This design was run with a modified .lib file in place of the original IHP SG13G2 PDK's. Gate delays, capacitances and power were changed (see the excerpt below), so these are not the results of the original IHP SG13G2. The PDK's .lef, .gds and wire RC files are unchanged.

### src/rtl/dsp48a1_pkg.sv
// Shared constants for the DSP48A1 MAC scheduler: OPMODE fields, widths, FSM states.
// DSP_ROUND_EN selects a C-port rounding term for the first product of a job.
package dsp48a1_pkg;

  localparam int A_W = 18;
  localparam int P_W = 48;

  // X mux select, OPMODE[1:0]
  localparam logic [1:0] X_ZERO = 2'b00;
  localparam logic [1:0] X_M    = 2'b01;
  localparam logic [1:0] X_P    = 2'b10;
  localparam logic [1:0] X_DAB  = 2'b11;

  // Z mux select, OPMODE[3:2]
  localparam logic [1:0] Z_ZERO = 2'b00;
  localparam logic [1:0] Z_PCIN = 2'b01;
  localparam logic [1:0] Z_P    = 2'b10;
  localparam logic [1:0] Z_C    = 2'b11;

`ifdef DSP_ROUND_EN
  localparam logic [7:0] OPM_FIRST = {4'b0000, Z_C, X_M};
`else
  localparam logic [7:0] OPM_FIRST = {4'b0000, Z_ZERO, X_M};
`endif
  localparam logic [7:0] OPM_ACC = {4'b0000, Z_P, X_M};

  typedef enum logic [2:0] {
    IDLE   = 3'd0,
    CLR    = 3'd1,
    FEED   = 3'd2,
    DRAIN  = 3'd3,
    RESULT = 3'd4
  } state_t;

endpackage

### src/rtl/dsp48a1_mac_sched_if.sv
// Host-side job, operand-stream and result handshake for the DSP48A1 MAC scheduler.
interface dsp48a1_mac_sched_if #(
  parameter int LEN_W = 8
);
  logic             start;
  logic [LEN_W-1:0] cfg_len;
  logic             busy;
  logic             s_valid;
  logic             s_ready;
  logic [17:0]      s_a;
  logic [17:0]      s_b;
  logic             m_valid;
  logic             m_ready;
  logic [47:0]      m_result;

  modport master (
    output start, cfg_len, s_valid, s_a, s_b, m_ready,
    input  busy, s_ready, m_valid, m_result
  );

  modport slave (
    input  start, cfg_len, s_valid, s_a, s_b, m_ready,
    output busy, s_ready, m_valid, m_result
  );
endinterface

### src/rtl/dsp48a1_align_pipe.sv
// Delays each operand issue so OPMODE lands one cycle and CEP two cycles after it,
// matching the slice's A1/B1 -> M -> P register chain.
module dsp48a1_align_pipe
  import dsp48a1_pkg::*;
#(
  parameter int DEPTH = 2
) (
  input  logic       CLK,
  input  logic       RST,
  input  logic       issue,
  input  logic       first,
  output logic [7:0] opmode,
  output logic       cep
);

  logic [DEPTH-1:0] issue_sr_r;
  logic [7:0]       opmode_r;

  // Issue shift register; the first-term flag only matters at stage 0, where OPMODE is chosen.
  always_ff @(posedge CLK or posedge RST) begin
    if (RST) begin
      issue_sr_r <= {DEPTH{1'b0}};
      opmode_r   <= 8'h00;
    end else begin
      issue_sr_r <= {issue_sr_r[DEPTH-2:0], issue};
      opmode_r   <= (issue && first) ? OPM_FIRST : OPM_ACC;
    end
  end

  assign opmode = opmode_r;
  assign cep    = issue_sr_r[DEPTH-1];

endmodule

### src/rtl/dsp48a1_mac_sched.sv
// Runs a DSP48A1 slice as a signed MAC: clears it, feeds cfg_len pairs, drains, returns P.
// Optional DSP_ROUND_EN adds ROUND_CONST through the C port on the first term.
module dsp48a1_mac_sched
  import dsp48a1_pkg::*;
#(
  parameter int             LEN_W       = 8,
  parameter int             PIPE_LAT    = 3,
  parameter logic [P_W-1:0] ROUND_CONST = 48'h0000_0002_0000
) (
  input  logic                  CLK,
  input  logic                  RST,
  dsp48a1_mac_sched_if.slave    bus,
  output logic [A_W-1:0]        dsp_a,
  output logic [A_W-1:0]        dsp_b,
  output logic [P_W-1:0]        dsp_c,
  output logic [7:0]            dsp_opmode,
  output logic                  dsp_cea,
  output logic                  dsp_ceb,
  output logic                  dsp_cep,
  output logic                  dsp_cem,
  output logic                  dsp_ceopmode,
  output logic                  dsp_rst,
  input  logic [P_W-1:0]        dsp_p
);

  localparam int DW = $clog2(PIPE_LAT) + 1;
  localparam logic [DW-1:0] DRAIN_INIT = DW'(PIPE_LAT - 1);
`ifdef DSP_ROUND_EN
  localparam logic ROUND_ON = 1'b1;
`else
  localparam logic ROUND_ON = 1'b0;
`endif
  localparam logic [P_W-1:0] C_CONST = ROUND_ON ? ROUND_CONST : {P_W{1'b0}};

  state_t           state_r;
  logic [LEN_W-1:0] remaining_r;
  logic [DW-1:0]    drain_cnt_r;
  logic             first_r;
  logic             s_ready_r;
  logic             busy_r;
  logic             m_valid_r;
  logic [P_W-1:0]   m_result_r;
  logic             dsp_rst_r;
  logic             issue_s;

  assign issue_s = bus.s_valid & s_ready_r;

  // Job sequencer: CLR pulses the slice reset, FEED counts issues, DRAIN waits out the pipeline.
  always_ff @(posedge CLK or posedge RST) begin
    if (RST) begin
      state_r     <= IDLE;
      remaining_r <= {LEN_W{1'b0}};
      drain_cnt_r <= {DW{1'b0}};
      first_r     <= 1'b0;
      s_ready_r   <= 1'b0;
      busy_r      <= 1'b0;
      m_valid_r   <= 1'b0;
      m_result_r  <= {P_W{1'b0}};
      dsp_rst_r   <= 1'b0;
    end else begin
      dsp_rst_r <= 1'b0;
      case (state_r)
        IDLE: begin
          if (bus.start) begin
            state_r     <= CLR;
            remaining_r <= bus.cfg_len;
            first_r     <= 1'b1;
            busy_r      <= 1'b1;
            dsp_rst_r   <= 1'b1;
          end
        end
        CLR: begin
          if (remaining_r == {LEN_W{1'b0}}) begin
            state_r    <= RESULT;
            m_valid_r  <= 1'b1;
            m_result_r <= C_CONST;
          end else begin
            state_r   <= FEED;
            s_ready_r <= 1'b1;
          end
        end
        FEED: begin
          if (issue_s) begin
            remaining_r <= remaining_r - LEN_W'(1);
            first_r     <= 1'b0;
            if (remaining_r == LEN_W'(1)) begin
              state_r     <= DRAIN;
              s_ready_r   <= 1'b0;
              drain_cnt_r <= DRAIN_INIT;
            end
          end
        end
        DRAIN: begin
          if (drain_cnt_r == {DW{1'b0}}) begin
            state_r    <= RESULT;
            m_valid_r  <= 1'b1;
            m_result_r <= dsp_p;
          end else begin
            drain_cnt_r <= drain_cnt_r - DW'(1);
          end
        end
        RESULT: begin
          if (bus.m_ready) begin
            state_r   <= IDLE;
            m_valid_r <= 1'b0;
            busy_r    <= 1'b0;
          end
        end
        default: begin
          state_r   <= IDLE;
          s_ready_r <= 1'b0;
          m_valid_r <= 1'b0;
          busy_r    <= 1'b0;
        end
      endcase
    end
  end

  dsp48a1_align_pipe #(
    .DEPTH (PIPE_LAT - 1)
  ) u_align (
    .CLK    (CLK),
    .RST    (RST),
    .issue  (issue_s),
    .first  (first_r),
    .opmode (dsp_opmode),
    .cep    (dsp_cep)
  );

  assign bus.busy     = busy_r;
  assign bus.s_ready  = s_ready_r;
  assign bus.m_valid  = m_valid_r;
  assign bus.m_result = m_result_r;

  assign dsp_a        = bus.s_a;
  assign dsp_b        = bus.s_b;
  assign dsp_c        = C_CONST;
  assign dsp_cea      = issue_s;
  assign dsp_ceb      = issue_s;
  assign dsp_cem      = 1'b1;
  assign dsp_ceopmode = 1'b1;
  assign dsp_rst      = dsp_rst_r;

endmodule

### src/flat_wrapper.sv
// flat-port wrapper written by rule: the top's interface ports become plain ports
module dsp48a1_mac_sched_flat import dsp48a1_pkg::*;
#(
  parameter int             LEN_W       = 8,
  parameter int             PIPE_LAT    = 3,
  parameter logic [P_W-1:0] ROUND_CONST = 48'h0000_0002_0000
)
  (CLK, RST, dsp_a, dsp_b, dsp_c, dsp_opmode, dsp_cea, dsp_ceb, dsp_cep, dsp_cem, dsp_ceopmode, dsp_rst, dsp_p, bus_start, bus_cfg_len, bus_s_valid, bus_s_a, bus_s_b, bus_m_ready, bus_busy, bus_s_ready, bus_m_valid, bus_m_result);
  dsp48a1_mac_sched_if #(.LEN_W(LEN_W)) bus_i ();
  input  logic CLK;
  input  logic RST;
  output logic [A_W-1:0] dsp_a;
  output logic [A_W-1:0] dsp_b;
  output logic [P_W-1:0] dsp_c;
  output logic [7:0] dsp_opmode;
  output logic dsp_cea;
  output logic dsp_ceb;
  output logic dsp_cep;
  output logic dsp_cem;
  output logic dsp_ceopmode;
  output logic dsp_rst;
  input  logic [P_W-1:0] dsp_p;
  input wire logic [$bits(bus_i.start)-1:0] bus_start;
  input wire logic [$bits(bus_i.cfg_len)-1:0] bus_cfg_len;
  input wire logic [$bits(bus_i.s_valid)-1:0] bus_s_valid;
  input wire logic [$bits(bus_i.s_a)-1:0] bus_s_a;
  input wire logic [$bits(bus_i.s_b)-1:0] bus_s_b;
  input wire logic [$bits(bus_i.m_ready)-1:0] bus_m_ready;
  output wire logic [$bits(bus_i.busy)-1:0] bus_busy;
  output wire logic [$bits(bus_i.s_ready)-1:0] bus_s_ready;
  output wire logic [$bits(bus_i.m_valid)-1:0] bus_m_valid;
  output wire logic [$bits(bus_i.m_result)-1:0] bus_m_result;
  assign bus_i.start = bus_start;
  assign bus_i.cfg_len = bus_cfg_len;
  assign bus_i.s_valid = bus_s_valid;
  assign bus_i.s_a = bus_s_a;
  assign bus_i.s_b = bus_s_b;
  assign bus_i.m_ready = bus_m_ready;
  assign bus_busy = bus_i.busy;
  assign bus_s_ready = bus_i.s_ready;
  assign bus_m_valid = bus_i.m_valid;
  assign bus_m_result = bus_i.m_result;
  dsp48a1_mac_sched #(.LEN_W(LEN_W), .PIPE_LAT(PIPE_LAT), .ROUND_CONST(ROUND_CONST)) u_core (.CLK(CLK), .RST(RST), .bus(bus_i), .dsp_a(dsp_a), .dsp_b(dsp_b), .dsp_c(dsp_c), .dsp_opmode(dsp_opmode), .dsp_cea(dsp_cea), .dsp_ceb(dsp_ceb), .dsp_cep(dsp_cep), .dsp_cem(dsp_cem), .dsp_ceopmode(dsp_ceopmode), .dsp_rst(dsp_rst), .dsp_p(dsp_p));
endmodule
### config.mk
export PLATFORM = ihp-sg13g2
export DESIGN_NAME = dsp48a1_mac_sched_flat
export DESIGN_NICKNAME = d
export VERILOG_FILES = /design/src/rtl/dsp48a1_pkg.sv /design/src/rtl/dsp48a1_mac_sched_if.sv /design/src/rtl/dsp48a1_align_pipe.sv /design/src/rtl/dsp48a1_mac_sched.sv /design/src/flat_wrapper.sv
export SDC_FILE = /design/constraint.sdc
export NUM_CORES = 1
export LEC_CHECK = 0
export ABC_AREA = 1
export BUFFER_PORTS_ARGS = -buffer_cell sg13g2_buf_2
export CAP_MARGIN = 20
export CORE_MARGIN = 22
export CORE_UTILIZATION = 40
export DETAILED_ROUTE_END_ITERATION = 8
export LIB_FILES = /design/modified/sg13g2_stdcell_typ_1p20V_25C.lib
export PLACE_DENSITY = 0.78
export SLEW_MARGIN = 20
export SYNTH_ARGS = -nofsm -noshare
export SYNTH_HDL_FRONTEND = slang
export SYNTH_SLANG_ARGS = --single-unit
### constraint.sdc
create_clock -name CLK -period 2.3 [get_ports CLK]
set_input_delay 0.575 -clock CLK [delete_from_list [all_inputs] [get_ports CLK]]
set_output_delay 0.575 -clock CLK [all_outputs]
set_load 0.05 [all_outputs]
### ihp-sg13g2_excerpts/config.mk
# Excerpt of ihp-sg13g2/config.mk
# A value set with ?= is a default, which the design's own settings replace.
export DONT_USE_CELLS += \
sg13g2_lgcp_1 \
sg13g2_sighold \
sg13g2_slgcp_1 \
sg13g2_dfrbp_2
export CORE_MARGIN ?= 17.5
export PLACE_DENSITY ?= 0.65
export MIN_ROUTING_LAYER    ?= Metal2
export MAX_ROUTING_LAYER    ?= Metal5
### ihp-sg13g2_excerpts/tech.lef
# Excerpt of ihp-sg13g2/lef/sg13g2_tech.lef
LAYER Metal1
  TYPE ROUTING ;
  DIRECTION HORIZONTAL ;
  PITCH 0.42 ;
  WIDTH 0.16 ;
END Metal1
LAYER Metal2
  TYPE ROUTING ;
  DIRECTION VERTICAL ;
  PITCH 0.48 ;
  WIDTH 0.20 ;
END Metal2
LAYER Metal3
  TYPE ROUTING ;
  DIRECTION HORIZONTAL ;
  PITCH 0.42 ;
  WIDTH 0.20 ;
END Metal3
LAYER Metal4
  TYPE ROUTING ;
  DIRECTION VERTICAL ;
  PITCH 0.48 ;
  WIDTH 0.20 ;
END Metal4
LAYER Metal5
  TYPE ROUTING ;
  DIRECTION HORIZONTAL ;
  PITCH 0.42 ;
  WIDTH 0.20 ;
END Metal5
# Excerpt of ihp-sg13g2/lef/sg13g2_stdcell.lef
SITE CoreSite
  CLASS CORE ;
  SIZE 0.48 BY 3.78 ;
END CoreSite
### ihp-sg13g2_excerpts/setRC.tcl
# Excerpt of ihp-sg13g2/setRC.tcl
# Resistance in kohm and capacitance in pF, per um of wire. Final timing uses extracted values instead.
set_layer_rc -layer Metal2 -resistance 2.53519E-03 -capacitance 1.69121E-04
set_layer_rc -layer Metal3 -resistance 1.54329E-03 -capacitance 1.82832E-04
set_layer_rc -layer Metal4 -resistance 6.31424E-04 -capacitance 1.66454E-04
set_layer_rc -layer Metal5 -resistance 6.84051E-04 -capacitance 8.57431E-05
set_wire_rc -signal -resistance 2.07259E-03 -capacitance 1.73072E-04
set_wire_rc -clock -resistance 2.48603E-03 -capacitance 1.44812E-04
### ihp-sg13g2_excerpts/modified/cells.lib
/* modified .lib: these are not the original PDK's values */
/* Excerpt of the modified library that the flow read. Cells: for some kinds of gate, the type with
   the most instances after synthesis of the first run. It also covers part of the worst setup path
   after layout of the first run. Delay tables are given for some arcs of that path, cut to the rows
   and columns near its slews and loads. The other tables are samples, cut to their first index
   points. Everything else is left out. */
/* /design/modified/sg13g2_stdcell_typ_1p20V_25C.lib (modified) */
library (sg13g2_stdcell_typ_1p20V_25C) {
  delay_model : table_lookup;
  capacitive_load_unit (1,pf);
  leakage_power_unit : "1pW";
  time_unit : "1ns";
  voltage_unit : "1V";
  input_threshold_pct_fall : 50;
  input_threshold_pct_rise : 50;
  nom_voltage : 1.2;
  output_threshold_pct_fall : 50;
  output_threshold_pct_rise : 50;
  slew_lower_threshold_pct_fall : 20;
  slew_lower_threshold_pct_rise : 20;
  slew_upper_threshold_pct_fall : 80;
  slew_upper_threshold_pct_rise : 80;
  power_lut_template (POWER_7x7ds1) {
    variable_1 : input_transition_time;
    variable_2 : total_output_net_capacitance;
  }
  lu_table_template (TIMING_DELAY_7x7ds1) {
    variable_1 : input_net_transition;
    variable_2 : total_output_net_capacitance;
  }
  power_lut_template (passive_POWER_7x1ds1) {
    variable_1 : input_transition_time;
  }
  cell (sg13g2_a21oi_1) {
    area : 9.072;
    cell_leakage_power : 108.753;
    pin (Y) {
      direction : "output";
      function : "!((A1*A2)+B1)";
      timing () {
        related_pin : "A1";
        timing_sense : negative_unate;
        timing_type : combinational;
        cell_rise (TIMING_DELAY_7x7ds1) {
          index_1 ("0.0186, 0.0966, 0.174");
          index_2 ("0.001, 0.0234");
          values ( \
            "0.0525394, 0.200147", \
            "0.0813655, 0.236501", \
            "0.097145, 0.267066" \
          );
        }
      }
    }
    pin (A1) {
      direction : "input";
      capacitance : 0.00280295;
    }
    pin (A2) {
      direction : "input";
      capacitance : 0.00283603;
    }
    pin (B1) {
      direction : "input";
      capacitance : 0.00267681;
    }
  }
  cell (sg13g2_buf_1) {
    area : 7.2576;
    cell_leakage_power : 191.952;
    pin (X) {
      direction : "output";
      function : "A";
      internal_power () {
        related_pin : "A";
        rise_power (POWER_7x7ds1) {
          index_1 ("0.0186, 0.0966, 0.174");
          index_2 ("0.001, 0.0234");
          values ( \
            "0.00611443, 0.00655313", \
            "0.00582406, 0.00618365", \
            "0.00586471, 0.0061285" \
          );
        }
      }
    }
    pin (A) {
      direction : "input";
      capacitance : 0.00244446;
    }
  }
  cell (sg13g2_buf_8) {
    area : 23.5872;
    pin (X) {
      direction : "output";
      function : "A";
      timing () {
        related_pin : "A";
        timing_sense : positive_unate;
        timing_type : combinational;
        cell_rise (TIMING_DELAY_7x7ds1) {
          index_1 ("0.0186, 0.0966, 0.174, 0.3294");
          index_2 ("0.001, 0.1872, 0.312");
          values ( \
            "0.100567, 0.23168, 0.31064", \
            "0.168621, 0.301851, 0.380543", \
            "0.212897, 0.349661, 0.428184", \
            "0.276919, 0.421717, 0.499604" \
          );
        }
      }
    }
    pin (A) {
      direction : "input";
      capacitance : 0.00925104;
    }
  }
  cell (sg13g2_dfrbpq_1) {
    area : 48.9888;
    cell_leakage_power : 500.306;
    pin (Q) {
      direction : "output";
      function : "IQ";
    }
    pin (CLK) {
      direction : "input";
      capacitance : 0.00232653;
      internal_power () {
        rise_power (passive_POWER_7x1ds1) {
          index_1 ("0.0186, 0.0966");
          values ( \
            "0.0108259, 0.0104473" \
          );
        }
      }
    }
    pin (D) {
      direction : "input";
      capacitance : 0.00119248;
    }
    pin (RESET_B) {
      direction : "input";
      capacitance : 0.00427279;
    }
    ff (IQ,IQN) {
      clear : "RESET_B'";
      clocked_on : "CLK";
      next_state : "D";
    }
  }
  cell (sg13g2_dfrbpq_2) {
    area : 50.8032;
    pin (Q) {
      direction : "output";
      function : "IQ";
      timing () {
        related_pin : "CLK";
        timing_sense : non_unate;
        timing_type : rising_edge;
        cell_rise (TIMING_DELAY_7x7ds1) {
          index_1 ("0.0186, 0.0966");
          index_2 ("0.001, 0.0468");
          values ( \
            "0.288064, 0.411501", \
            "0.352648, 0.47607" \
          );
        }
      }
    }
    pin (CLK) {
      direction : "input";
      capacitance : 0.00233441;
    }
    pin (D) {
      direction : "input";
      capacitance : 0.00119556;
    }
    pin (RESET_B) {
      direction : "input";
      capacitance : 0.0043098;
    }
    ff (IQ,IQN) {
      clear : "RESET_B'";
      clocked_on : "CLK";
      next_state : "D";
    }
  }
  cell (sg13g2_inv_1) {
    area : 5.4432;
    cell_leakage_power : 85.0543;
    pin (Y) {
      direction : "output";
      function : "!(A)";
    }
    pin (A) {
      direction : "input";
      capacitance : 0.0028101;
    }
  }
  cell (sg13g2_inv_2) {
    area : 7.2576;
    pin (Y) {
      direction : "output";
      function : "!(A)";
      timing () {
        related_pin : "A";
        timing_sense : negative_unate;
        timing_type : combinational;
        cell_rise (TIMING_DELAY_7x7ds1) {
          index_1 ("0.0966, 0.174");
          index_2 ("0.001, 0.0468, 0.078");
          values ( \
            "0.0420794, 0.158395, 0.214621", \
            "0.0516581, 0.200131, 0.263105" \
          );
        }
      }
    }
    pin (A) {
      direction : "input";
      capacitance : 0.00556138;
    }
  }
  cell (sg13g2_nand2_1) {
    area : 7.2576;
    cell_leakage_power : 103.182;
    pin (Y) {
      direction : "output";
      function : "!(A*B)";
      timing () {
        related_pin : "B";
        timing_sense : negative_unate;
        timing_type : combinational;
        cell_fall (TIMING_DELAY_7x7ds1) {
          index_1 ("0.0186, 0.0966, 0.174");
          index_2 ("0.001, 0.0234, 0.039");
          values ( \
            "0.0445273, 0.162782, 0.243661", \
            "0.0758119, 0.209626, 0.291501", \
            "0.0939434, 0.249376, 0.335283" \
          );
        }
      }
    }
    pin (A) {
      direction : "input";
      capacitance : 0.00271277;
    }
    pin (B) {
      direction : "input";
      capacitance : 0.00279943;
    }
  }
  cell (sg13g2_nor2_1) {
    area : 7.2576;
    cell_leakage_power : 104.484;
    pin (Y) {
      direction : "output";
      function : "!(A+B)";
      timing () {
        related_pin : "A";
        timing_sense : negative_unate;
        timing_type : combinational;
        cell_rise (TIMING_DELAY_7x7ds1) {
          index_1 ("0.0186, 0.0966, 0.174");
          index_2 ("0.001, 0.0234");
          values ( \
            "0.0444648, 0.183292", \
            "0.0695472, 0.216282", \
            "0.0831761, 0.245068" \
          );
        }
      }
    }
    pin (A) {
      direction : "input";
      capacitance : 0.00304068;
    }
    pin (B) {
      direction : "input";
      capacitance : 0.00291906;
    }
  }
  cell (sg13g2_o21ai_1) {
    area : 9.072;
    cell_leakage_power : 215.288;
    pin (Y) {
      direction : "output";
      function : "!((A1+A2)*B1)";
      timing () {
        related_pin : "A1";
        timing_sense : negative_unate;
        timing_type : combinational;
        cell_rise (TIMING_DELAY_7x7ds1) {
          index_1 ("0.0186, 0.0966, 0.174");
          index_2 ("0.001, 0.0234, 0.039");
          values ( \
            "0.0701836, 0.234808, 0.347533", \
            "0.100116, 0.268834, 0.381856", \
            "0.119578, 0.297953, 0.411389" \
          );
        }
      }
      internal_power () {
        related_pin : "B1";
        rise_power (POWER_7x7ds1) {
          index_1 ("0.0186, 0.0966");
          index_2 ("0.001, 0.0234");
          values ( \
            "0.00193328, 0.00251954", \
            "0.0017582, 0.0022501" \
          );
        }
      }
    }
    pin (A1) {
      direction : "input";
      capacitance : 0.00333783;
    }
    pin (A2) {
      direction : "input";
      capacitance : 0.00330719;
    }
    pin (B1) {
      direction : "input";
      capacitance : 0.00317753;
    }
  }
  cell (sg13g2_tiehi) {
    area : 7.2576;
    cell_leakage_power : 89.4218;
    pin (L_HI) {
      direction : "output";
      function : "1";
    }
  }
  cell (sg13g2_xnor2_1) {
    area : 14.5152;
    cell_leakage_power : 185.029;
    pin (Y) {
      direction : "output";
      function : "!(A^B)";
      timing () {
        related_pin : "A";
        timing_sense : non_unate;
        timing_type : combinational;
        cell_rise (TIMING_DELAY_7x7ds1) {
          index_1 ("0.0186, 0.0966");
          index_2 ("0.001, 0.0234");
          values ( \
            "0.069627, 0.238611", \
            "0.10488, 0.279786" \
          );
        }
      }
    }
    pin (A) {
      direction : "input";
      capacitance : 0.004385;
    }
    pin (B) {
      direction : "input";
      capacitance : 0.00396888;
    }
  }
}
# results with the modified .lib
**Yosys cells after proc, flatten, opt, wreduce, memory -nomap -nowiden**

Index checks and enable logic that the tools add are counted.
Widths: inputs -> output; s select.

- Register bits: 73
- Bits in latches: 0
- RAM bits: 0
- ROM bits: 0
- Input bits: 97
- Output and inout bits: 149
- Memories: 0

- $add $sub $neg: 2
- Multipliers: 0
- Div/mod/pow operators: 0
- $lt $le $gt $ge: 0
- Equal/unequal tests: 13
- Shift operators: 0
- Muxes and demuxes: 32
- Bitwise operators: 4
- Reductions and logical operators: 17

Operator list:

| operator | number |
|---|---|
| $mux 48 | 2 |
| $pmux 48 s2 | 1 |
| $mux 3 | 9 |
| $mux 8 | 2 |
| $pmux 8 s2 | 1 |
| $pmux 3 s5 | 1 |
| $reduce_and 4->1 | 3 |
| $mux 1 | 10 |
| $ne 2x2->1 const B | 5 |
| $reduce_and 3->1 | 3 |
| $eq 8x1->1 const B | 1 |
| $logic_not 8->1 | 1 |
| $sub 8x1->8 const B | 1 |
| $eq 3x2->1 const B | 2 |
| $logic_not 3->1 | 2 |
| $ne 2x1->1 const B | 3 |
| $pmux 1 s3 | 2 |
| $pmux 3 s2 | 1 |
| $reduce_bool 2->1 | 3 |
| $reduce_or 3->1 | 2 |
| $reduce_and 5->1 | 1 |
| $mux 4 | 1 |
| $pmux 1 s4 | 1 |
| $eq 3x1->1 const B | 1 |
| other kinds (7) | 9 |

**Depth between registers and ports, before layout**

Gate-level depths: netlist of the first run.

- Depth in word-level cells: 4
- Depth in mapped cells: 9
- Gate-level depth less buffers: 9

**By module**

Synthesis of the first run repeated with hierarchy kept, for this count alone.

- Cells, all modules: 449
- Area total of the unflattened synthesis: 6372.1 sq um

By module, submodules not included:

| module | times used | cells each | area each (sq um) | sequential area each (sq um) |
|---|---|---|---|---|
| dsp48a1_mac_sched | 1 | 435 | 6101.8 | 3282.2 |
| dsp48a1_align_pipe | 1 | 14 | 270.3 | 196.0 |

**Worst setup path before layout of the first run**

OpenSTA, ideal clock, no wires.

- Path type: reg-to-output
- Start point: register u_core.s_ready_r (netlist: u_core.bus.s_ready)
- End point: output port dsp_ceb
- Data arrival time: 1.479 ns
- Required time: 1.725 ns
- Setup slack: 0.246 ns
- Cell stages (with the launch flop): 4
- Path buffers: 1
- Cells stage by stage: dfrbpq_1 -> nand2_1 -> inv_1 -> buf_1

- Longest elaborated chain between the ends: 1

RTL lines:

| item | RTL line | text |
|---|---|---|
| start, declared | dsp48a1_mac_sched.sv:39 | `logic s_ready_r;` |
| start signal, assigned | dsp48a1_mac_sched.sv:55 | `s_ready_r <= 1'b0;` |
| start signal, assigned | dsp48a1_mac_sched.sv:79 | `s_ready_r <= 1'b1;` |
| start signal, assigned | dsp48a1_mac_sched.sv:88 | `s_ready_r <= 1'b0;` |
| $and 1x1->1 | dsp48a1_mac_sched.sv:46 | `assign issue_s = bus.s_valid & s_ready_r;` |
| end, declared | flat_wrapper.sv:17 | `output logic dsp_ceb;` |

Every way passes these cells.

**Worst setup path after layout of the first run**

- Start point: register u_core.s_ready_r (netlist: u_core.bus.s_ready)
- End point: output port dsp_cea

- Longest elaborated chain between the ends: 1

RTL lines:

| item | RTL line | text |
|---|---|---|
| $and 1x1->1 | dsp48a1_mac_sched.sv:46 |  |
| end, declared | flat_wrapper.sv:16 | `output logic dsp_cea;` |

Every way passes these cells.

**Cells and area after synthesis of the first run, for the excerpt's cell types**

Instances and area:

| cell type | number | area of all instances (sq um) |
|---|---|---|
| buf_1 | 95 | 689.5 |
| dfrbpq_1 | 71 | 3478.2 |
| inv_1 | 71 | 386.5 |
| o21ai_1 | 65 | 589.7 |
| nand2_1 | 64 | 464.5 |
| nor2_1 | 30 | 217.7 |
| a21oi_1 | 8 | 72.6 |
| buf_8 | 2 | 47.2 |
| xnor2_1 | 1 | 14.5 |
| inv_2 | 1 | 7.3 |
| tiehi | 1 | 7.3 |
| types not in the excerpt (11) | 39 | 379.2 |
| total | 448 | 6354.0 |

**Cell delays on the worst setup path of the routed design of the first run**

Loads are pin plus wire capacitance. Wire resistance can move a delay away from a plain table lookup.

- Path type: reg-to-output
- Launch clock arrival: 0.6647 ns

Arcs:

| cell type | timing arc | transitions | input wire delay (ns) | input slew (ns) | output load (pF) | arc delay (ns) | output arrival (ns) |
|---|---|---|---|---|---|---|---|
| dfrbpq_2 | CLK to Q | rise to rise | 0.0000 | 0.0717 | 0.0183 | 0.3786 | 1.0433 |
| nand2_1 | B to Y | rise to fall | 0.0004 | 0.0855 | 0.0133 | 0.1436 | 1.1872 |
| inv_2 | A to Y | fall to rise | 0.0002 | 0.1142 | 0.0396 | 0.1481 | 1.3354 |
| buf_8 | A to X | rise to rise | 0.0004 | 0.1326 | 0.0556 | 0.2282 | 1.5641 |

- Data arrival time: 1.5652 ns
- Required time: 1.7250 ns
- Setup slack: 0.1598 ns

# results with the modified .lib
==> key figures, run 1 <==
Status
  • Run status: complete, but fails checks
  • Failing checks: max-fanout violations

Setup path
  • CP Max Fanout: 5
  • Worst Path Required: 1.73 ns
  • CP Launch Point: u_core.bus.s_ready
  • Critical Path Stages: 3
  • Worst Setup EP: dsp_cea
  • Crit end category: primary output
  • R2R depth: 8
  • Worst R2R Start: u_core.remaining_r[0]
  • CP startpoint kind: flip-flop
  • Family with the most delay on the worst path: flip-flops
  • Reg2reg setup slack: 0.26 ns
  • Worst EP arrival: 1.57 ns
  • R2r endpoint: u_core.bus.m_result[14]
  • CP Class: reg2out
  • Slowest CP cell: dfrbpq_2
  • Crit-path cells: nand2_1, inv_2, buf_8
  • CP Buf/Inv Count: 2
  • CP peak stage delay: 0.38 ns

Floorplan
  • Die Y: 170.0 um
  • IO Pins: 246
  • Num tapcells: 0
  • Die W: 170.0 um
  • Core Rows: 33
  • Total Die Area: 0.02891 sq mm
  • Initial Utilization: 0.4050
  • Core region area: 0.01569 sq mm

Synth
  • Mapped cell area: 0.006354 sq mm
  • Post-synthesis average cell area: 14.18 sq um
  • Count of different cell masters after synthesis: 22
  • Largest area contributor in the netlist: dfrbpq_1
  • Yosys reg bits: 71
  • Syn Inst Count: 448
  • Synth Flop Type: dfrbpq_1
  • Synth top area share: 0.5474
  • Warnings from Yosys: 1
  • Sequential element share of the synthesized area: 0.5474
  • Top cells by area, synth: dfrbpq_1, buf_1, o21ai_1, nand2_1, inv_1

Power
  • Flop pwr share: 0.459
  • Pwr Total: 5.376 mW
  • Sw frac: 0.3469
  • Comb pwr share: 0.363
  • Internal power: 3.510 mW
  • Psw: 1.865 mW
  • Peak supply drop: 9790 uV
  • Clock power frac: 0.179
  • Standby leakage power: 812.8 nW
  • PwrDens: 690.8 mW/mm^2

STA
  • Final period util: 0.9305
  • Min Clock Period, post-route: 2.140 ns
  • Final Skew: 0.007064 ns
  • Relative slew margins: 0.8549
  • Setup violations, final: 0
  • Slew Limit Fails: 0
  • Final Hold Fails: 0
  • Maximum clock frequency: 467.2 MHz
  • Worst-margin pin slew: 0.3638 ns
  • Max-fanout violation count: 1
  • Setup repair after global routing missed its margin: false

Route
  • DR DRC count: 0
  • DR iter-0 viols: 106
  • DR vias: 2849
  • DR pass1 iterations: 4
  • ANT nets after route: 0
  • DR vias/cell: 4.955
  • Routed WL per cell: 25.30 um
  • Total Routed Length: 14550 um

CTS
  • TritonCTS Buffers: 17
  • Latest clock arrival within the worst-skew pair: 0.67 ns
  • Clk slew on worst S/H paths: 0.07 ns
  • CTS tree: done
  • H-tree depth: 4
  • CTS Hold Bufs: 0
  • Clk sinks: 71
  • Post CTS Setup Buffer Count: 0
  • Max Root-Sink Buffers: 2
  • Clk Tree Root Cell: buf_4

Min path
  • Start point of the worst hold path: dsp_p[11]
  • HP Class: in2reg

Finish
  • Area growth syn-to-layout: 22.47%
  • Layout net count: 665
  • Most common cell after layout, fill and taps aside: buf_2
  • Most frequent cells in the layout: buf_2, dfrbpq_1, inv_1
  • Finished Cell Area: 0.007782 sq mm
  • Ant diodes: 0
  • Fraction of layout cells with a size suffix above 1: 0.2574

GRT
  • Initial antenna violation count: 0
  • First-pass GRT wire length: 21070 um
  • Number of global-route vias before repair: 3093
  • Largest net degree at the start of global routing: 17
  • GRT Total Usage: 0.06637
  • GRT overflow: 0

Placed design
  • GPL Wtd Cong: 0.6022
  • Post-DP HPWL: 12010 um
  • I/O Buffers: 117
  • Post-DP Area: 0.007292 sq mm

Job
  • Max-cap violations: 0
worst min-delay path, delay by kind of cell:
| kind | cells | cell delay (ns) |
|---|---|---|
| simple gates | 1 | 0.05 |
| buf+inv | 1 | 0.10 |
| compound gates | 1 | 0.04 |
area by class of cell:
cell class | count | area (sq um)
Inverter | 72 | 397.4
Timing Repair Buffer | 150 | 1366
Fill cell | 922 | 7905
Sequential cell | 71 | 3480
Tie cell | 57 | 413.7
Multi-Input combinational cell | 199 | 1667
Clock buffer | 26 | 457.2
flip-flops by register name, indices dropped and copies added (netlist names), 2 cells and up:
signal,cells
u_core.u_align.issue_sr_r,2
u_core.remaining_r,8
u_core.state_r,3
u_core.u_align.opmode,2
u_core.drain_cnt_r,3
u_core.bus.m_result,48
how the worst min path moves through the flow:
stage | depth (start not counted) | endpoint | slack (ns)
2_1_floorplan | 0 | u_core.u_align.issue_sr_r[1] | 0.32
3_3_place_gp | 0 | u_core.u_align.issue_sr_r[1] | 0.33
3_5_place_dp | 0 | u_core.u_align.issue_sr_r[1] | 0.32
4_1_cts | 3 | u_core.bus.m_result[11] | 0.12
5_1_grt | 3 | u_core.bus.m_result[5] | 0.10
6_report | 3 | u_core.bus.m_result[11] | 0.15
stage by stage:
step | setup slack (ns) | cells | utilization | hold WS, ns | TNS, ns
after detailed placement | 0.3045 | 549 | 0.4648 | 0.3233 | 0
after global placement | 0.3718 | 549 | 0.4648 | 0.3317 | 0
after global routing | 0.03160 | 575 | 0.4961 | 0.1010 | 0
final | 0.1598 | 575 | 0.4961 | 0.1470 | 0
after CTS | -0.006209 | 575 | 0.4940 | 0.1228 | -0.01194
after floorplan | 0.2463 | 503 | - | 0.3203 | 0
Yosys cell counts (all sizes together), types with 3 or more instances:
cell / count
inv: 72
nand3: 3
a21oi: 8
nor2b: 8
buf: 104
nand2b: 5
o21ai: 65
nor2: 32
nand2: 66
nor3: 9
dfrbpq: 71
power groups by stage:
stage | sequential (mW) | combinational (mW) | clock [mW]
floorplan | 3.06 | 0.888 | 0
global placement | 2.49 | 1.90 | 0
detailed placement | 2.50 | 1.93 | 0
CTS | 2.47 | 1.94 | 0.976
global route | 2.50 | 2.11 | 1.03
finish | 2.47 | 1.95 | 0.961
what timing repair did:
item,in CTS,in global routing
setup endpoints to repair,2,2
gates cloned,0,0
resized for setup,0,6
logic make-up (layout without fill, tap and decap cells):
kind of cell    count (synthesis)  after routing  share of synthesized area
compound gates                 74             74                     0.1062
xor+xnor                        1              1                   0.002284
buf+inv                       176            248                     0.1879
flops                          71             71                     0.5474
other cells                     2             57                   0.002284
simple gates                  124            124                     0.1539
layer usage:
layer	GRT usage	vias up	routed length (um)
Metal1	-	1531	-
Metal5	0	-	0
Metal3	0.1227	19	7673
Metal2	0.1443	1299	6813
Metal4	0.0004730	0	62
Power figures use the tool's default switching activity.
==> run 2: changes to the inputs <==
--- a/config.mk
+++ b/config.mk
@@ -9,10 +9,10 @@
 export BUFFER_PORTS_ARGS = -buffer_cell sg13g2_buf_2
 export CAP_MARGIN = 20
 export CORE_MARGIN = 22
-export CORE_UTILIZATION = 40
+export CORE_UTILIZATION = 45
 export DETAILED_ROUTE_END_ITERATION = 8
 export LIB_FILES = /design/modified/sg13g2_stdcell_typ_1p20V_25C.lib
-export PLACE_DENSITY = 0.78
+export PLACE_DENSITY = 0.83
 export SLEW_MARGIN = 20
 export SYNTH_ARGS = -nofsm -noshare
 export SYNTH_HDL_FRONTEND = slang
==> constraint.sdc (replaced) <==
create_clock -name CLK -period 2.39 [get_ports CLK]
set_input_delay 0.5975 -clock CLK [delete_from_list [all_inputs] [get_ports CLK]]
set_output_delay 0.5975 -clock CLK [all_outputs]
set_load 0.05 [all_outputs]
# results with the modified .lib
==> run 2 against run 1 <==
Compared with the run above:
- the flow still finishes with violations (max-fanout violations)
- sequential share of layout area is 0.24 points higher
- setup slack worse by 0.018 ns
- final area is 0.58% lower
- worst hold slack better by 0.021 ns
- non-clock buffer count is 1 lower
- clock power is 5.4% lower
- clock-buffer cell count stayed put
- flip-flop and latch count stayed put
- wire length is 0.21% lower
- clock skew is 0.00091 ns lower
- critical path depth stayed put
- critical path type unchanged
==> key figures, run 2 (synthesized netlist as in run 1, its figures left out) <==
Status
  • Run status: complete, but fails checks
  • Failing checks: max-fanout violations

Route
  • Metal3 WL: 7800 um
  • DR vias: 2887
  • ANT nets after route: 0
  • DR iter-0 viols: 99
  • Routed WL per cell: 25.29 um
  • DR vias/cell: 5.030
  • DR DRC count: 0
  • Metal2 wire length: 6573 um
  • Total Routed Length: 14520 um
  • DR pass1 iterations: 4
  • Metal4 WL post-DR: 145 um

Placed design
  • Post-DP Area: 0.007278 sq mm
  • GPL Wtd Cong: 0.6075
  • Place WS: 0.2524 ns
  • Post-DP HPWL: 12120 um
  • I/O Buffers: 117

GRT
  • First-pass GRT wire length: 21150 um
  • Largest net degree at the start of global routing: 17
  • Number of global-route vias before repair: 3066
  • Initial antenna violation count: 0
  • GRT overflow: 0
  • GRT Total Usage: 0.07260

CTS
  • Latest clock arrival within the worst-skew pair: 0.66 ns
  • Post CTS Setup Buffer Count: 0
  • Clk slew on worst S/H paths: 0.07 ns
  • Max Root-Sink Buffers: 2
  • Clk Tree Root Cell: buf_4
  • TritonCTS Buffers: 17
  • Clk sinks: 71
  • H-tree depth: 4
  • CTS tree: done

STA
  • Final Skew: 0.006153 ns
  • Final Hold Fails: 0
  • Setup violations, final: 0
  • Min Clock Period, post-route: 2.248 ns
  • Max-fanout violation count: 1
  • Setup_tns: 0 ns
  • Slew Limit Fails: 0
  • Setup repair after global routing missed its margin: true
  • Relative slew margins: 0.8439
  • Maximum clock frequency: 444.9 MHz
  • Final period util: 0.9405
  • Worst-margin pin slew: 0.3913 ns
  • Worst setup margin: 0.1422 ns
  • WHS: 0.1678 ns

Power
  • PwrDens: 666.6 mW/mm^2
  • Peak supply drop: 13780 uV
  • Standby leakage power: 662.0 nW

Finish
  • Fraction of layout cells with a size suffix above 1: 0.2578
  • Area growth syn-to-layout: 21.76%
  • Largest register FFs: 48
  • Layout net count: 664
  • Most frequent cells in the layout: buf_2, dfrbpq_1, inv_1
  • Filler cells: 725
  • Most common cell after layout, fill and taps aside: buf_2
  • Post-Route Utilization: 0.5569
  • Ant diodes: 0
  • Finished Cell Area: 0.007737 sq mm

Setup path
  • Worst EP arrival: 1.65 ns
  • CP Class: reg2out
  • Slowest CP cell: dfrbpq_1
  • Family with the most delay on the worst path: buffers and inverters
  • Worst Path Required: 1.79 ns
  • Worst R2R Start: u_core.remaining_r[0]
  • R2r endpoint: u_core.bus.m_result[7]
  • Crit-path cells: nand2_1, inv_1, buf_2
  • Crit end category: primary output
  • CP peak stage delay: 0.39 ns
  • CP startpoint kind: flip-flop
  • Reg2reg setup slack: 0.31 ns
  • CP Buf/Inv Count: 2
  • R2R depth: 8
  • CP Max Fanout: 5

Floorplan
  • Core Rows: 31
  • Die Y: 162.8 um
  • IO Pins: 246
  • Num tapcells: 0
  • Total Die Area: 0.02651 sq mm
  • Die W: 162.8 um
  • Initial Utilization: 0.4574
  • Core region area: 0.01389 sq mm

Min path
  • HP Class: in2reg
  • Hold Path End: u_core.bus.m_result[3]
  • Hold path depth: 3
  • Start point of the worst hold path: dsp_p[3]

Job
  • Max-cap violations: 0
-- run 2: cell count changes in the layout (fill, tap and decap cells not counted), sizes merged --
cell	before	now
buf	176	175
-- run 2: worst reg2reg max path, stage delays in order (launching register included) --
cell and delay [ns]:
dfrbpq_1 0.38, nor2_2 0.11, nand2_1 0.15, nor3_2 0.15
nor2b_1 0.10, nor3_2 0.25, buf_1 0.34, buf_2 0.31
o21ai_1 0.09
-- run 2: what timing repair did --
item	in CTS	in global routing
gates resized for setup	0	1
hold buffers	0	0
endpoints found under the setup margin	0	7
-- run 2: final cells by class --
cell class	instances	area, sq um	share of cell area
Tie cell	57	413.7	0.05347
Sequential cell	71	3478	0.4496
Timing Repair Buffer	149	1325	0.1712
Inverter	72	395.5	0.05113
Multi-Input combinational cell	199	1667	0.2155
Clock buffer	26	457.2	0.05910
-- run 2: worst max path at each step --
| stage | start | endpoint | slack [ns] | depth (start not counted) |
|---|---|---|---|---|
| 3_5_place_dp | u_core.remaining_r[0] | u_core.bus.m_result[7] | 0.25 | 8 |
| 4_1_cts | u_core.bus.s_ready | dsp_ceb | 0.1 | 3 |
| 5_1_grt | u_core.bus.s_ready | dsp_ceb | -0.01 | 3 |
| 6_report | u_core.bus.s_ready | dsp_ceb | 0.14 | 3 |
| 2_1_floorplan | u_core.bus.s_ready | dsp_ceb | 0.31 | 3 |
| 3_3_place_gp | RST | u_core.bus.m_result[13] | 0.48 | 4 |
-- run 2: metrics by stage --
step | cells | total power [mW]
floorplan | 503 | 3.796
global placement | 547 | 4.215
detailed placement | 548 | 4.266
CTS | 574 | 5.171
global route | 574 | 5.396
finish | 574 | 5.157
-- run 2: where the power goes --
part / internal, mW / switching [mW] / total [mW]
sequential: 2.20 / 0.169 / 2.37
clock: 0.606 / 0.303 / 0.909
combinational: 0.554 / 1.32 / 1.88
-- run 2: metal layers --
metal | up-vias | global-route usage | part of all wire
Metal1 | 1524 | - | -
Metal2 | 1322 | 0.1561 | 0.45
Metal3 | 41 | 0.1355 | 0.54
Metal4 | 0 | 0.0005198 | 0.010
Metal5 | - | 0 | 0
==> run 3: changes to the inputs <==
--- a/config.mk
+++ b/config.mk
@@ -5,7 +5,6 @@
 export SDC_FILE = /design/constraint.sdc
 export NUM_CORES = 1
 export LEC_CHECK = 0
-export ABC_AREA = 1
 export BUFFER_PORTS_ARGS = -buffer_cell sg13g2_buf_2
 export CAP_MARGIN = 20
 export CORE_MARGIN = 22
# results with the modified .lib
==> run 3 against run 2 <==
Compared with the run above:
- the run still ends with max-fanout violations unresolved
- maximum frequency grew 0.11%
- combinational power hardly changed
- highest routed layer unchanged
- final area decreased by 0.75%
- total power increased by 0.62%
- die area about the same
- global-route usage fell by 0.064 points
==> key figures, run 3 <==
Min path
  • Hold path depth: 3
  • Hold Path End: u_core.remaining_r[1]
  • HP Class: in2reg
  • Start point of the worst hold path: bus_cfg_len[1]

Synth
  • Sequential element share of the synthesized area: 0.5479
  • Post-synthesis average cell area: 16.75 sq um
  • Synth Flop Type: dfrbpq_1
  • Synth top area share: 0.5479
  • Count leader, synth: buf_1
  • Yosys reg bits: 71
  • Mapped cell area: 0.006349 sq mm
  • Count of different cell masters after synthesis: 28
  • Top cells by area, synth: dfrbpq_1, buf_1, a21o_1, and2_1, o21ai_1
  • Warnings from Yosys: 1
  • Synth top cells by count: buf_1, dfrbpq_1, and2_1, a21o_1, o21ai_1
  • Syn Inst Count: 379
  • Largest area contributor in the netlist: dfrbpq_1

Setup path
  • Reg2reg setup slack: 0.21 ns
  • R2R depth: 7
  • CP peak stage delay: 0.39 ns
  • CP startpoint kind: flip-flop
  • Worst EP arrival: 1.65 ns
  • Crit end category: primary output
  • Worst R2R Start: u_core.remaining_r[0]
  • CP Buf/Inv Count: 2
  • CP Max Fanout: 5
  • CP Class: reg2out
  • Family with the most delay on the worst path: flip-flops
  • Slowest CP cell: dfrbpq_1
  • Worst Path Required: 1.79 ns
  • Crit-path cells: nand2_1, inv_2, buf_8
  • R2r endpoint: u_core.bus.m_result[1]

Finish
  • Ant diodes: 0
  • Area of the multi-input gates: 0.001901 sq mm
  • Layout net count: 591
  • Largest register FFs: 48
  • Most common cell after layout, fill and taps aside: buf_2
  • Fraction of layout cells with a size suffix above 1: 0.2994
  • Area growth syn-to-layout: 20.95%
  • Filler cells: 748
  • Most frequent cells in the layout: buf_2, dfrbpq_1, and2_1, tielo, a21o_1
  • FF/Latch Area: 0.003478 sq mm
  • Post-Route Utilization: 0.5527

Route
  • DR iter-0 viols: 163
  • ANT nets after route: 0
  • Routed WL per cell: 28.26 um
  • Metal3 WL: 6607 um
  • Total Routed Length: 14160 um
  • DR vias/cell: 5.295
  • Metal4 WL post-DR: 240 um
  • Top sig layer: Metal4
  • Metal2 wire length: 7311 um
  • DR pass1 iterations: 4
  • DR vias: 2653
  • DR DRC count: 0

Placed design
  • GPL Wtd Cong: 0.5769
  • Post-DP HPWL: 11860 um
  • I/O Buffers: 117

GRT
  • GRT Total Usage: 0.07196
  • GRT overflow: 0
  • Number of global-route vias before repair: 2868
  • First-pass GRT wire length: 20960 um
  • Largest net degree at the start of global routing: 17
  • Initial antenna violation count: 0

Floorplan
  • Initial Utilization: 0.4570
  • Die Y: 162.8 um
  • Die W: 162.8 um
  • Total Die Area: 0.02650 sq mm
  • Core Rows: 31
  • IO Pins: 246
  • Core region area: 0.01389 sq mm
  • Num tapcells: 0

STA
  • Setup violations, final: 0
  • Setup_tns: 0 ns
  • Final Skew: 0.005148 ns
  • Max-fanout violation count: 1
  • Worst-margin pin slew: 0.3813 ns
  • Min Clock Period, post-route: 2.245 ns
  • Relative slew margins: 0.8479
  • Slew Limit Fails: 0
  • Maximum clock frequency: 445.4 MHz
  • Final Hold Fails: 0
  • Final period util: 0.9395
  • Setup repair after global routing missed its margin: false

Power
  • PwrDens: 675.8 mW/mm^2
  • Standby leakage power: 660.9 nW
  • Peak supply drop: 12690 uV
  • Pwr Total: 5.189 mW

CTS
  • TritonCTS Buffers: 17
  • Clk slew on worst S/H paths: 0.07 ns
  • H-tree depth: 4
  • Clk sinks: 71
  • Max Root-Sink Buffers: 2
  • Latest clock arrival within the worst-skew pair: 0.66 ns
  • Clk Tree Root Cell: buf_4
  • CTS Hold Bufs: 0
  • CTS tree: done

Status
  • Failing checks: max-fanout violations
  • Run status: complete, but fails checks

Job
  • Max-cap violations: 0
run 3: cell count changes after synthesis, moves of 6 or more:
cell / delta
a21o_1: +48
o21ai_1: -41
and2_1: +54
nand2_1: -51
inv_1: -59
nor2_1: -22
nor2b_1: -6
run 3: worst register-to-register path, delay by kind of cell (launching register included):
kind,cells,stage delay [ns]
flops,1,0.42
compound gates,1,0.19
buf+inv,2,0.53
simple gates,4,0.85
run 3: per-stage QoR:
| step | hold slack, ns | area (sq um) | std cells | setup slack, ns |
|---|---|---|---|---|
| after floorplan | 0.3203 | 6750 | 434 | 0.1492 |
| after global placement | 0.3256 | 7169 | 474 | 0.3241 |
| after detailed placement | 0.3250 | 7176 | 475 | 0.2053 |
| after CTS | 0.2308 | 7633 | 501 | 0.01945 |
| after global routing | 0.2221 | 7679 | 501 | 0.01590 |
| final | 0.2458 | 7679 | 501 | 0.1447 |
run 3: metal layers:
layer | track usage | vias up
Metal3 | 0.1143 | 50
Metal1 | - | 1394
Metal2 | 0.1800 | 1209
Metal4 | 0.001565 | 0
Metal5 | 0 | -
run 3: cells by family after synthesis:
logic type             after synthesis  synth area share
AND/OR/NAND/NOR                    103            0.1500
other                                2          0.002286
flip-flops                          71            0.5479
buffers and inverters              120            0.1503
multiplexers                         1          0.002858
AO/OA/AOI/OAI                       82            0.1466
run 3: how the worst max path moves through the flow:
| stage | slack (ns) | endpoint | startpoint | depth (start not counted) |
|---|---|---|---|---|
| after floorplan | 0.15 | dsp_ceb | u_core.bus.s_ready | 3 |
| after global placement | 0.32 | u_core.bus.m_result[13] | u_core.state_r[1] | 7 |
| after detailed placement | 0.21 | u_core.bus.m_result[39] | u_core.state_r[1] | 8 |
| after CTS | 0.02 | dsp_cea | u_core.bus.s_ready | 3 |
| after global routing | 0.02 | u_core.bus.m_result[11] | u_core.state_r[1] | 7 |
| final | 0.14 | dsp_cea | u_core.bus.s_ready | 3 |
run 3: layout make-up:
type,instances,share of cell area
sequential,71,0.4530
multi-input combinational,186,0.2476
timing repair buffer,149,0.1770
clock buffer,26,0.05955
tie,57,0.05388
inverter,12,0.008979
run 3: timing repair:
action | 4_1_cts | 5_1_grt
resized for setup | 0 | 6
endpoints found under the setup margin | 0 | 5
setup buffers | 0 | 0
run 3: report_power, final:
part / internal [mW] / switching, mW
Sequential: 2.21 / 0.187
Combinational: 0.685 / 1.20
Clock: 0.605 / 0.301
